<file path="src/rtl/pipe_pkg.sv">
// Shared definitions for the inter-stage pipeline registers: control bundle
// layout and the default payload width of each stage boundary.
package pipe_pkg;

    // Control bundle width and bit positions inside the bundle
    localparam int PIPE_CTRL_W    = 10;
    localparam int CTRL_MEMWRITE  = 0;
    localparam int CTRL_MEMREAD   = 1;
    localparam int CTRL_REGWRITE  = 2;
    localparam int CTRL_ALUOP_LSB = 3;
    localparam int CTRL_ALUOP_W   = 4;
    localparam int CTRL_ALUSRC    = 7;
    localparam int CTRL_BRANCH    = 8;
    localparam int CTRL_MEMTOREG  = 9;

    // Default payload widths per stage boundary
    localparam int ID_EX_DATA_W  = 160;
    localparam int EX_MEM_DATA_W = 112;
    localparam int MEM_WB_DATA_W = 72;

    typedef enum logic [1:0] {
        STG_ID_EX  = 2'd0,
        STG_EX_MEM = 2'd1,
        STG_MEM_WB = 2'd2
    } pipe_stage_e;

    // Payload width for a given stage boundary
    function automatic int stage_data_w(pipe_stage_e stg);
        case (stg)
            STG_ID_EX:  return ID_EX_DATA_W;
            STG_EX_MEM: return EX_MEM_DATA_W;
            default:    return MEM_WB_DATA_W;
        endcase
    endfunction

endpackage

</file>
<file path="src/rtl/pipe_stage_reg_hold_limiter.sv">
// Bounds how long a stall may freeze the stage, flags forced advances and
// counts honoured stall cycles with saturation.
module hold_limiter #(
    parameter int MAX_HOLD = 1,
    parameter int HCNT_W   = 4,
    parameter int STAT_W   = 16
) (
    input  logic              clk_i,
    input  logic              reset_i,
    input  logic              hold_i,
    input  logic              flush_i,
    output logic              advance_o,
    output logic              hold_forced_o,
    output logic [STAT_W-1:0] stall_cnt_o
);

    logic [HCNT_W-1:0] hold_cnt_q, hold_cnt_d;
    logic [STAT_W-1:0] stall_cnt_q, stall_cnt_d;
    logic              hold_forced_q, hold_forced_d;
    logic              limit;

    // With MAX_HOLD=0 the counter never leaves 0, so limit stays asserted
    assign limit     = (hold_cnt_q == HCNT_W'(MAX_HOLD));
    assign advance_o = !hold_i || limit;

    // Next-state: flush clears the hold run, advance restarts it, a held
    // cycle extends it and bumps the statistics counter
    always_comb begin
        hold_cnt_d    = hold_cnt_q;
        stall_cnt_d   = stall_cnt_q;
        hold_forced_d = 1'b0;
        if (flush_i) begin
            hold_cnt_d = '0;
        end else if (advance_o) begin
            hold_cnt_d    = '0;
            hold_forced_d = hold_i && limit;
        end else begin
            hold_cnt_d  = hold_cnt_q + HCNT_W'(1);
            stall_cnt_d = (&stall_cnt_q) ? stall_cnt_q : stall_cnt_q + STAT_W'(1);
        end
    end

    // State registers with synchronous reset
    always_ff @(posedge clk_i) begin
        if (reset_i) begin
            hold_cnt_q    <= '0;
            stall_cnt_q   <= '0;
            hold_forced_q <= 1'b0;
        end else begin
            hold_cnt_q    <= hold_cnt_d;
            stall_cnt_q   <= stall_cnt_d;
            hold_forced_q <= hold_forced_d;
        end
    end

    assign hold_forced_o = hold_forced_q;
    assign stall_cnt_o   = stall_cnt_q;

endmodule

</file>
<file path="src/rtl/pipe_stage_reg.sv">
// Inter-stage pipeline register: payload + control bundle with valid bit,
// bounded stall, flush/bubble insertion and stall statistics.
module pipe_stage_reg
    import pipe_pkg::*;
#(
    parameter int DATA_W   = ID_EX_DATA_W,
    parameter int CTRL_W   = PIPE_CTRL_W,
    parameter int MAX_HOLD = 1,
    parameter int HCNT_W   = 4,
    parameter int STAT_W   = 16,
    parameter bit CLR_DATA = 1'b0
) (
    input  logic              clk,
    input  logic              reset,
    input  logic              hold,
    input  logic              flush,
    input  logic              in_valid,
    input  logic [DATA_W-1:0] in_data,
    input  logic [CTRL_W-1:0] in_ctrl,
    output logic              in_ready,
    output logic              out_valid,
    output logic [DATA_W-1:0] out_data,
    output logic [CTRL_W-1:0] out_ctrl,
    output logic              hold_forced,
    output logic [STAT_W-1:0] stall_cnt
);

    logic              advance;
    logic              valid_q, valid_d;
    logic [DATA_W-1:0] data_q, data_d;
    logic [CTRL_W-1:0] ctrl_q, ctrl_d;

    hold_limiter #(
        .MAX_HOLD (MAX_HOLD),
        .HCNT_W   (HCNT_W),
        .STAT_W   (STAT_W)
    ) u_hold_limiter (
        .clk_i         (clk),
        .reset_i       (reset),
        .hold_i        (hold),
        .flush_i       (flush),
        .advance_o     (advance),
        .hold_forced_o (hold_forced),
        .stall_cnt_o   (stall_cnt)
    );

    assign in_ready = advance;

    // Payload mux: flush inserts a bubble, advance captures upstream, else hold.
    // Control is gated to zero for any invalid slot.
    always_comb begin
        valid_d = valid_q;
        data_d  = data_q;
        ctrl_d  = ctrl_q;
        if (flush) begin
            valid_d = 1'b0;
            ctrl_d  = '0;
            if (CLR_DATA) data_d = '0;
        end else if (advance) begin
            valid_d = in_valid;
            data_d  = in_data;
            ctrl_d  = in_valid ? in_ctrl : '0;
        end
    end

    // Register bank with synchronous reset
    always_ff @(posedge clk) begin
        if (reset) begin
            valid_q <= 1'b0;
            data_q  <= '0;
            ctrl_q  <= '0;
        end else begin
            valid_q <= valid_d;
            data_q  <= data_d;
            ctrl_q  <= ctrl_d;
        end
    end

    assign out_valid = valid_q;
    assign out_data  = data_q;
    assign out_ctrl  = ctrl_q;

endmodule

</file>
<file path="config.mk">
export PLATFORM = ihp-sg13g2
export DESIGN_NAME = pipe_stage_reg
export DESIGN_NICKNAME = d
export VERILOG_FILES = /design/src/rtl/pipe_pkg.sv /design/src/rtl/pipe_stage_reg_hold_limiter.sv /design/src/rtl/pipe_stage_reg.sv
export SDC_FILE = /design/constraint.sdc
export NUM_CORES = 1
export LEC_CHECK = 0
export BUFFER_PORTS_ARGS = -buffer_cell sg13g2_buf_2
export CAP_MARGIN = 40
export CELL_PAD_IN_SITES_DETAIL_PLACEMENT = 0
export CELL_PAD_IN_SITES_GLOBAL_PLACEMENT = 2
export CORE_AREA = 24 24 261 264
export DETAILED_ROUTE_END_ITERATION = 10
export DIE_AREA = 0 0 285 288
export PLACE_DENSITY_LB_ADDON = 0.1
export SLEW_MARGIN = 30
export SYNTH_ARGS = -nofsm -noshare
export SYNTH_HDL_FRONTEND = slang
export SYNTH_HIERARCHICAL = 1
export SYNTH_SLANG_ARGS = --single-unit
</file>
<file path="constraint.sdc">
create_clock -name clk -period 1.4 [get_ports clk]
set_clock_uncertainty 0.15 [all_clocks]
set_input_delay 0.14 -clock clk [delete_from_list [all_inputs] [get_ports clk]]
set_output_delay 0.14 -clock clk [all_outputs]
set_load 0.01 [all_outputs]
</file>
==> After elaboration in Yosys (flattened, before gate mapping) <==
Index checks and enable logic that the tools add are counted.
{ "op_classes": {"eq_ne": 1, "n_reduce_logical": 9, "bitwise_logic": 3, "addsub": 2, "muxes": 1} }
{ "ops": {"columns": ["op", "n"], "rows": [
  ["adder 16 x 1 -> 16 bit, second input constant", 1],
  ["AND reduction 16 bit", 1],
  ["two-way mux 10 bit", 1],
  ["OR reduction 3 bit", 2],
  ["adder 4 x 1 -> 4 bit, second input constant", 1],
  ["equality test 4 x 1 -> 1 bit, second input constant", 1],
  ["inverter 1 bit", 3],
  ["AND reduction 3 bit", 1],
  ["AND reduction 2 bit", 1],
  ["OR reduction 2 bit", 1],
  ["logical AND 1 bit", 1],
  ["zero test 1 bit", 1],
  ["logical OR 1 bit", 1]
]} }
{ "word_totals": {"output_inout_bits": 189, "elab_cells": 22, "ff_bits": 192, "input_bits": 175} }

==> Longest topological paths before layout <==
Gate-level depths: netlist (run 1).
{ "logic_depth": {"word_depth": 4, "mapped_depth": 9, "depth_no_buf": 6} }

==> By module <==
The synthesis (run 1) kept the hierarchy.
{ "modules_own_cells": {"columns": ["mod", "area_each_um2", "n_inst", "seq_area_each_um2", "cells_per_inst"], "rows": [
  ["pipe_stage_reg", 14456.8, 1, 8377.1, 736],
  ["hold_limiter", 2130.1, 1, 1028.8, 130]
]} }

==> Least setup slack after synthesis (run 1) <==
Ideal clock, no wire load.
{ "synth_path": {"kind": "reg-to-reg", "from": "reg u_hold_limiter.hold_cnt_q[0]", "to": "reg data_q[100] (netlist: out_data[100])", "required_time_ns": 1.126, "synth_period_minus_slack_ns": 1.335, "path_buffers": 3, "setup_time_ns": 0.124, "stages_incl_launch_ff": 10, "slack_ns": 0.065, "t_arrival_ns": 1.061, "cell_sequence": "dfrbpq_1 nor2b_1 nand2_1 nand2_1 nor2b_2 buf_8 buf_16 buf_16 nand2_2 a21oi_2"} }
{ "synth_between": {"elab_chain_len": 3} }
{ "synth_rtl": {"columns": ["element", "line", "rtl"], "rows": [
  ["start, declared", "pipe_stage_reg_hold_limiter.sv:17", "logic [HCNT_W-1:0] hold_cnt_q, hold_cnt_d;"],
  ["start signal, assigned", "pipe_stage_reg_hold_limiter.sv:50", "hold_cnt_q <= hold_cnt_d;"],
  ["equality test 4 x 1 -> 1 bit", "pipe_stage_reg_hold_limiter.sv:23", "assign limit = (hold_cnt_q == HCNT_W'(MAX_HOLD));"],
  ["logical OR 1 bit", "pipe_stage_reg_hold_limiter.sv:24", "assign advance_o = !hold_i || limit;"],
  ["named net in_ready", "pipe_stage_reg.sv:20", "output logic in_ready,"],
  ["AND reduction 2 bit (no source line)", null, null],
  ["end signal, assigned", "pipe_stage_reg.sv:74", "data_q <= data_d;"],
  ["end, declared", "pipe_stage_reg.sv:30", "logic [DATA_W-1:0] data_q, data_d;"]
]} }
The timed path passes the listed nets, and every way through them passes these cells.
A chain may end at the register's enable or synchronous reset.

==> Final worst setup path (run 1) <==
{ "layout_path": {"from": "reg u_hold_limiter.stall_cnt_q[5] (netlist: u_hold_limiter/stall_cnt_o[5])", "to": "reg u_hold_limiter.stall_cnt_q[10] (netlist: u_hold_limiter/stall_cnt_o[10])"} }
{ "layout_between": {"elab_chain_len": 3, "elab_cells_between_ends": 4, "classes_between": "add/sub: 1; bitwise: 1; reduce/logical: 2"} }
{ "layout_rtl": {"columns": ["element", "line", "rtl"], "rows": [
  ["start, declared", "pipe_stage_reg_hold_limiter.sv:18", "logic [STAT_W-1:0] stall_cnt_q, stall_cnt_d;"],
  ["start signal, assigned", "pipe_stage_reg_hold_limiter.sv:51", "stall_cnt_q <= stall_cnt_d;"],
  ["parallel branches: the longest is 3 deep, another holds adder 16 x 1 -> 16 bit", null, null]
]} }
Several ways; the timed one is not identified.

==> results of run 1 <==
==> worst max-delay path, stage by stage, from the launching register on <==
cell      delay [ns]
dfrbpq_1        0.21
nand4_1         0.13
buf_2           0.14
or3_1           0.21
nor4_1          0.16
mux2_1          0.20
==> metal layers <==
metal	up-vias	wire length, um	track usage
Metal1	4501	-	-
Metal2	3626	25200	0.177
Metal3	70	21900	0.126
Metal4	2	461	0.000667
Metal5	-	3	0
==> flip-flops by register name (all words and copies together), names as in the netlist <==
name,cells
out_data,160
u_hold_limiter/hold_cnt_q,4
out_ctrl,10
out_valid,1
u_hold_limiter/stall_cnt_o,16
u_hold_limiter/hold_forced_o,1
==> power groups by stage <==
stage          sequential (mW)  combinational (mW)  clock [mW]
2_1_floorplan             7.89               0.567           0
3_3_place_gp              7.86                1.14           0
3_5_place_dp              7.86                1.14           0
4_1_cts                   7.79                1.46        5.28
5_1_grt                   7.81                1.58        5.52
6_report                  7.79                1.45        5.14
==> worst max-delay path by stage <==
stage                                              from                             end
final                     u_hold_limiter/stall_cnt_o[5]  u_hold_limiter/stall_cnt_o[10]
after global routing      u_hold_limiter/stall_cnt_o[7]  u_hold_limiter/stall_cnt_o[10]
after CTS                  u_hold_limiter/hold_cnt_q[0]                   out_data[122]
after global placement     u_hold_limiter/hold_cnt_q[0]                    out_data[80]
after detailed placement   u_hold_limiter/hold_cnt_q[0]                    out_data[70]
after floorplan            u_hold_limiter/hold_cnt_q[0]                   out_data[100]
==> logic make-up (layout without fill, tap and decap cells) <==
logic type             Yosys count  after routing
multiplexers                    11             11
other                            2            192
XOR/XNOR                         3              3
AO/OA/AOI/OAI                  181            181
buffers and inverters           70            725
AND/OR/NAND/NOR                407            407
flip-flops                     192            192
==> synthesized netlist by cell type <==
| master | instances | area, sq um |
|---|---|---|
| or4_1 | 1 | 14.5 |
| buf_16 | 12 | 544 |
| nand3_1 | 4 | 36.3 |
| or3_1 | 2 | 25.4 |
| nor2b_2 | 1 | 12.7 |
| and3_1 | 1 | 12.7 |
| xnor2_1 | 1 | 14.5 |
| nor4_2 | 1 | 21.8 |
| a21oi_1 | 66 | 599 |
| buf_2 | 17 | 154 |
| nor2b_1 | 11 | 99.8 |
| tiehi | 2 | 14.5 |
| nand3b_1 | 1 | 12.7 |
| nand4_1 | 6 | 65.3 |
| nor2_1 | 29 | 210 |
| buf_4 | 7 | 102 |
| a221oi_1 | 2 | 29.0 |
| nand2_2 | 100 | 1090 |
| xor2_1 | 2 | 29.0 |
| inv_1 | 8 | 43.5 |
| nor3_1 | 11 | 99.8 |
| a21o_1 | 2 | 25.4 |
| or2_1 | 1 | 9.07 |
| buf_8 | 12 | 283 |
| nand2_1 | 227 | 1650 |
| and4_1 | 1 | 14.5 |
| a22oi_1 | 10 | 108 |
| nand2b_1 | 3 | 27.2 |
| mux2_1 | 11 | 200 |
| dfrbpq_1 | 192 | 9410 |
| buf_1 | 14 | 102 |
| nor4_1 | 6 | 65.3 |
| o21ai_1 | 1 | 9.07 |
| a21oi_2 | 100 | 1450 |
| and2_1 | 1 | 9.07 |
==> metrics by stage <==
step	hold WS, ns	area, sq um	utilization	TNS, ns
floorplan	0.0892	18000	-	0
global placement	0.134	21500	0.388	0
detailed placement	0.137	21500	0.388	-1.79
CTS	0.118	25900	0.467	0
global route	0.118	25900	0.468	-0.0423
finish	0.144	25900	0.468	0
==> timing repair <==
action	CTS	global route
endpoints found under the setup margin	9	141
setup buffers	1	1
gates resized for setup	4	13
endpoints found under the hold margin	176	0
hold buffers	174	0
==> cell type report <==
class,count,area (sq um)
fillers,3348,29500
flip-flops and latches,192,9410
repair buffers,668,7640
multi-input cells,602,5950
clock buffers,49,1500
tie cells,192,1390
inverters,8,43.5
==> flow_summary_export.csv, run 1 <==
group,metric,value,unit
worst_setup_path,required,1.50,ns
power,share_comb_of_total_power,0.100,
sta,maxSlewHeadroom,0.894,
floorplanning,die_w,285,um
route,vias_per_cell,4.79,
sta,drv_fanout,1,
sta,setup_viol,0,
hold_path,hp-start,"out_data[24]",
route,drtAntennaViolNets,0,
floorplanning,core_area,55500,sq um
sta,hold_viol,0,
sta,worst_pin_slew,0.267,ns
synthesis,yosys_warnings,4,
flow_run,cap_violations,0,
placed_design,dp.cells,1487,
grt,antenna_found_initial,0,
synthesis,ys_types,35,
clocking,htreeDepth,5,
floorplanning,n_tap_cell,0,
grt,grt_pass1_vias,9152,
worst_setup_path,endpoint_kind,"register",
clocking,numCtsBuffers,49,
placed_design,port_buffers,363,
power,seq_power_share,0.542,
finish,nNetsFinal,1888,
run_status,violations,"fanout limit",
floorplanning,placement_rows,62,
floorplanning,die_h,288,um
worst_setup_path,critPathKind,"reg2reg",
run_status,status,"complete, but fails checks",
worst_setup_path,worstPathArrival,1.43,ns
route,dr.pass1.iters,4,
sta,finalCriticalPeriod,1.33,ns
synthesis,yosys.area_share.xor_xnor,0.00263,
placed_design,pre_cts_ws,-0.230,ns
synthesis,synthCells,866,
finish,n_antenna_cell,0,
grt,grt_pass1_wl,68600,um
power,clkPwrFrac,0.358,
sta,drv_slew,0,
synthesis,synth_compound_area_frac,0.134,
finish,layout_common_cells,"396 x buf_2, 225 x nand2_1, 192 x dfrbpq_1, 192 x tiehi, 174 x dlygate4sd3_1",
worst_setup_path,crit_fanout,7,
floorplanning,start_util,0.299,
synthesis,synth_seq_cells,192,
route,num_vias,8199,
worst_setup_path,r2r_end,"u_hold_limiter/stall_cnt_o[10]",
route,wl,47500,um
route,drt_iter0_drc,285,
floorplanning,die-area,82100,sq um
grt,grt_max_degree,17,
clocking,root_buffer,"buf_8",
placed_design,place_congestion,0.568,
synthesis,ys_seq_area_frac,0.567,
worst_setup_path,regToRegStartpoint,"u_hold_limiter/stall_cnt_o[5]",
synthesis,synthMuxAreaShare,0.0120,
clocking,cts_tree,"built",
worst_setup_path,crit_path_start_kind,"register",
hold_path,holdPathStages,2,
power,p_sw,2.50,mW
placed_design,hpwl,38200,um
clocking,numClockSinks,192,
clocking,cts_buffer_depth,3,
sta,rsz0062_at_grt,"yes",
floorplanning,io_pins,364,
route,wl_per_cell,27.8,um
synthesis,synth_comb_area_leader,"simple AND/OR/NAND/NOR gates",
power,fin_total_pwr,14.4,mW
synthesis,synthesis.area,16600,sq um
power,swShare,0.174,
worst_setup_path,reg2reg_slack,0.07,ns
clocking,path_clk_slew,0.03,ns
sta,fmax,0.752,GHz
synthesis,yosys.area_share.simple,0.209,
grt,grt.total_usage,0.0748,
clocking,clk_latency,0.37,ns
finish,syn_to_final_growth,56.4,%
worst_setup_path,worst_r2r_path_depth,5,
sta,min_period_over_period,0.950,
finish,drive_gt1_frac,0.402,
sta,layout_setup_ws,0.0698,ns
finish,final_common_cell,"buf_2",
power,peakVddDrop,13700,uV
power,leakagePower,2030,nW
power,p_int,11.9,mW
grt,overflow,0,
route,drc_errors,0,
finish,final_cell_count_no_fill,1711,
hold_path,min_path_type,"reg2reg",
hold_path,min_to,"out_data[24]",
synthesis,syn_area_per_cell,19.2,sq um
power,powerDensity,554,nW/um^2
Note: power is estimated with default switching activity, not from simulation.
==> run 2, diff against run 1 <==
--- a/config.mk
+++ b/config.mk
@@ -9,9 +9,9 @@
 export CAP_MARGIN = 40
 export CELL_PAD_IN_SITES_DETAIL_PLACEMENT = 0
 export CELL_PAD_IN_SITES_GLOBAL_PLACEMENT = 2
-export CORE_AREA = 24 24 261 264
+export CORE_AREA = 24 24 240 243
 export DETAILED_ROUTE_END_ITERATION = 10
-export DIE_AREA = 0 0 285 288
+export DIE_AREA = 0 0 264 267
 export PLACE_DENSITY_LB_ADDON = 0.1
 export SLEW_MARGIN = 30
 export SYNTH_ARGS = -nofsm -noshare
==> constraint.sdc (replaced) <==
create_clock -name clk -period 1.6 [get_ports clk]
set_clock_uncertainty 0.15 [all_clocks]
set_input_delay 0.16 -clock clk [delete_from_list [all_inputs] [get_ports clk]]
set_output_delay 0.16 -clock clk [all_outputs]
set_load 0.01 [all_outputs]
==> flow_summary_export.csv, run 2 (same netlist as run 1, synthesis figures left out) <==
group,metric,value,unit
worst_setup_path,required,1.70,ns
grt,grt_pass1_wl,66900,um
run_status,status,"complete, but fails checks",
worst_setup_path,cp_slowest_stage_delay,0.40,ns
hold_path,hp-start,"out_data[5]",
floorplanning,io_pins,364,
sta,drv_slew,0,
sta,tns,0,ns
finish,fin_area,25500,sq um
finish,syn_to_final_growth,53.7,%
route,drc_errors,0,
worst_setup_path,critPathKind,"in2reg",
floorplanning,core_area,46500,sq um
worst_setup_path,crit_fanout,5,
finish,layout_common_cells,"393 x buf_2, 227 x nand2_1, 192 x dfrbpq_1, 192 x tiehi, 177 x dlygate4sd3_1",
finish,final_cell_count_no_fill,1694,
route,vias_per_cell,4.83,
route,wl,45900,um
sta,fmax,0.654,GHz
clocking,post-cts-setup-buffers,0,
run_status,violations,"fanout limit",
finish,nNetsFinal,1871,
worst_setup_path,worst_path_max_delay_cell,"dlygate4sd3_1",
route,drtAntennaViolNets,0,
worst_setup_path,cpLargestDelayFamily,"buffers and inverters",
hold_path,min_to,"out_data[5]",
floorplanning,start_util,0.356,
power,fin_total_pwr,12.5,mW
route,num_vias,8179,
sta,finalCriticalPeriod,1.53,ns
clocking,numClockSinks,192,
sta,worst_pin_slew,0.306,ns
grt,grt_max_degree,17,
grt,overflow,0,
grt,grt_pass1_vias,8981,
worst_setup_path,crit_buf_inv,4,
worst_setup_path,endpoint_kind,"register",
finish,n_antenna_cell,0,
placed_design,hpwl,36900,um
sta,rsz0062_at_grt,"no",
clocking,cts_tree,"built",
finish,largest_reg_flops,160,
worst_setup_path,path_cells,"dlygate4sd3_1 > buf_2 > nand2b_1 > dlygate4sd3_1 > nor3_1 > dlygate4sd3_1",
placed_design,dp.cells,1468,
finish,final_common_cell,"buf_2",
placed_design,port_buffers,363,
worst_setup_path,crit_path_start_kind,"input pin",
worst_setup_path,r2r_end,"out_data[13]",
worst_setup_path,worstPathArrival,1.63,ns
clocking,cts_buffer_depth,3,
sta,hold_viol,0,
clocking,path_clk_slew,0.03,ns
finish,drive_gt1_frac,0.388,
floorplanning,die-area,70500,sq um
floorplanning,die_h,267,um
clocking,clk_latency,0.37,ns
placed_design,place_congestion,0.603,
hold_path,holdPathStages,2,
flow_run,cap_violations,0,
floorplanning,n_tap_cell,0,
worst_setup_path,worst_r2r_path_depth,9,
power,peakVddDrop,10600,uV
power,leakagePower,1500,nW
clocking,numCtsBuffers,49,
clocking,htreeDepth,5,
sta,setup_viol,0,
power,powerDensity,490,nW/um^2
hold_path,min_path_type,"reg2reg",
grt,antenna_found_initial,0,
placed_design,place_area,21100,sq um
worst_setup_path,regToRegStartpoint,"u_hold_limiter/hold_cnt_q[0]",
floorplanning,die_w,264,um
worst_setup_path,reg2reg_slack,0.12,ns
grt,grt.total_usage,0.0845,
sta,min_period_over_period,0.956,
worst_setup_path,path_common_cell,"dlygate4sd3_1",
floorplanning,placement_rows,57,
route,drt_iter0_drc,322,
route,dr.pass1.iters,4,
route,wl_per_cell,27.1,um
clocking,root_buffer,"buf_8",
sta,drv_fanout,1,
sta,maxSlewHeadroom,0.878,
run 2: cell count changes in the layout (fill, tap and decap cells not counted), sizes merged:
cell and change:
dlygate4sd3 +3, buf -20
run 2: power by group:
part | switching, mW | internal [mW] | total (mW)
Clock | 1.49 | 2.97 | 4.46
Sequential | 0.0667 | 6.75 | 6.82
Combinational | 0.584 | 0.623 | 1.21
Total | 2.14 | 10.3 | 12.5
run 2: stage by stage:
stage,util,worst slack (ns),hold slack [ns]
6_report,0.548,0.0702,0.145
5_1_grt,0.548,0.000373,0.150
4_1_cts,0.548,0.0729,0.147
3_5_place_dp,0.453,0.100,0.139
3_3_place_gp,0.453,0.105,0.134
2_1_floorplan,-,0.265,0.109
run 2: how the worst max path moves through the flow:
stage	start	to	slack [ns]	cells past startpoint
after floorplan	u_hold_limiter/hold_cnt_q[0]	out_data[100]	0.27	9
after CTS	u_hold_limiter/hold_cnt_q[0]	in_ready	0.07	5
final	flush	u_hold_limiter/hold_forced_o	0.07	6
after global routing	u_hold_limiter/hold_cnt_q[0]	out_data[57]	0.0004	9
after detailed placement	u_hold_limiter/hold_cnt_q[0]	out_data[155]	0.1	9
after global placement	u_hold_limiter/hold_cnt_q[0]	out_data[6]	0.10	9
run 2: layout make-up:
type                            instances  area [sq um]
Inverter                                8          43.5
Multi-Input combinational cell        602          5940
Clock buffer                           49          1500
Tie cell                              192          1390
Fill cell                            2613         21000
Sequential cell                       192          9410
Timing Repair Buffer                  651          7210
run 2: timing repair:
action | in CTS | in global routing
hold buffers | 177 | 0
endpoints found under the setup margin | 0 | 86
hold endpoints to repair | 176 | 0
resized for setup | 0 | 3
run 2: metal layers:
layer   wire, um  up-vias  GRT usage
Metal1         -     4466          -
Metal3     20800       86      0.138
Metal2     24500     3627      0.204
Metal4       666        0    0.00188
Metal5         0        -          0
run 2: worst register-to-register path, stage by stage (launching register included):
cell	delay, ns
dfrbpq_1	0.22
nor2b_2	0.15
nand2_1	0.09
nand2_1	0.08
nor2b_2	0.16
buf_8	0.12
buf_2	0.09
buf_2	0.12
nand2_1	0.09
a21oi_1	0.08
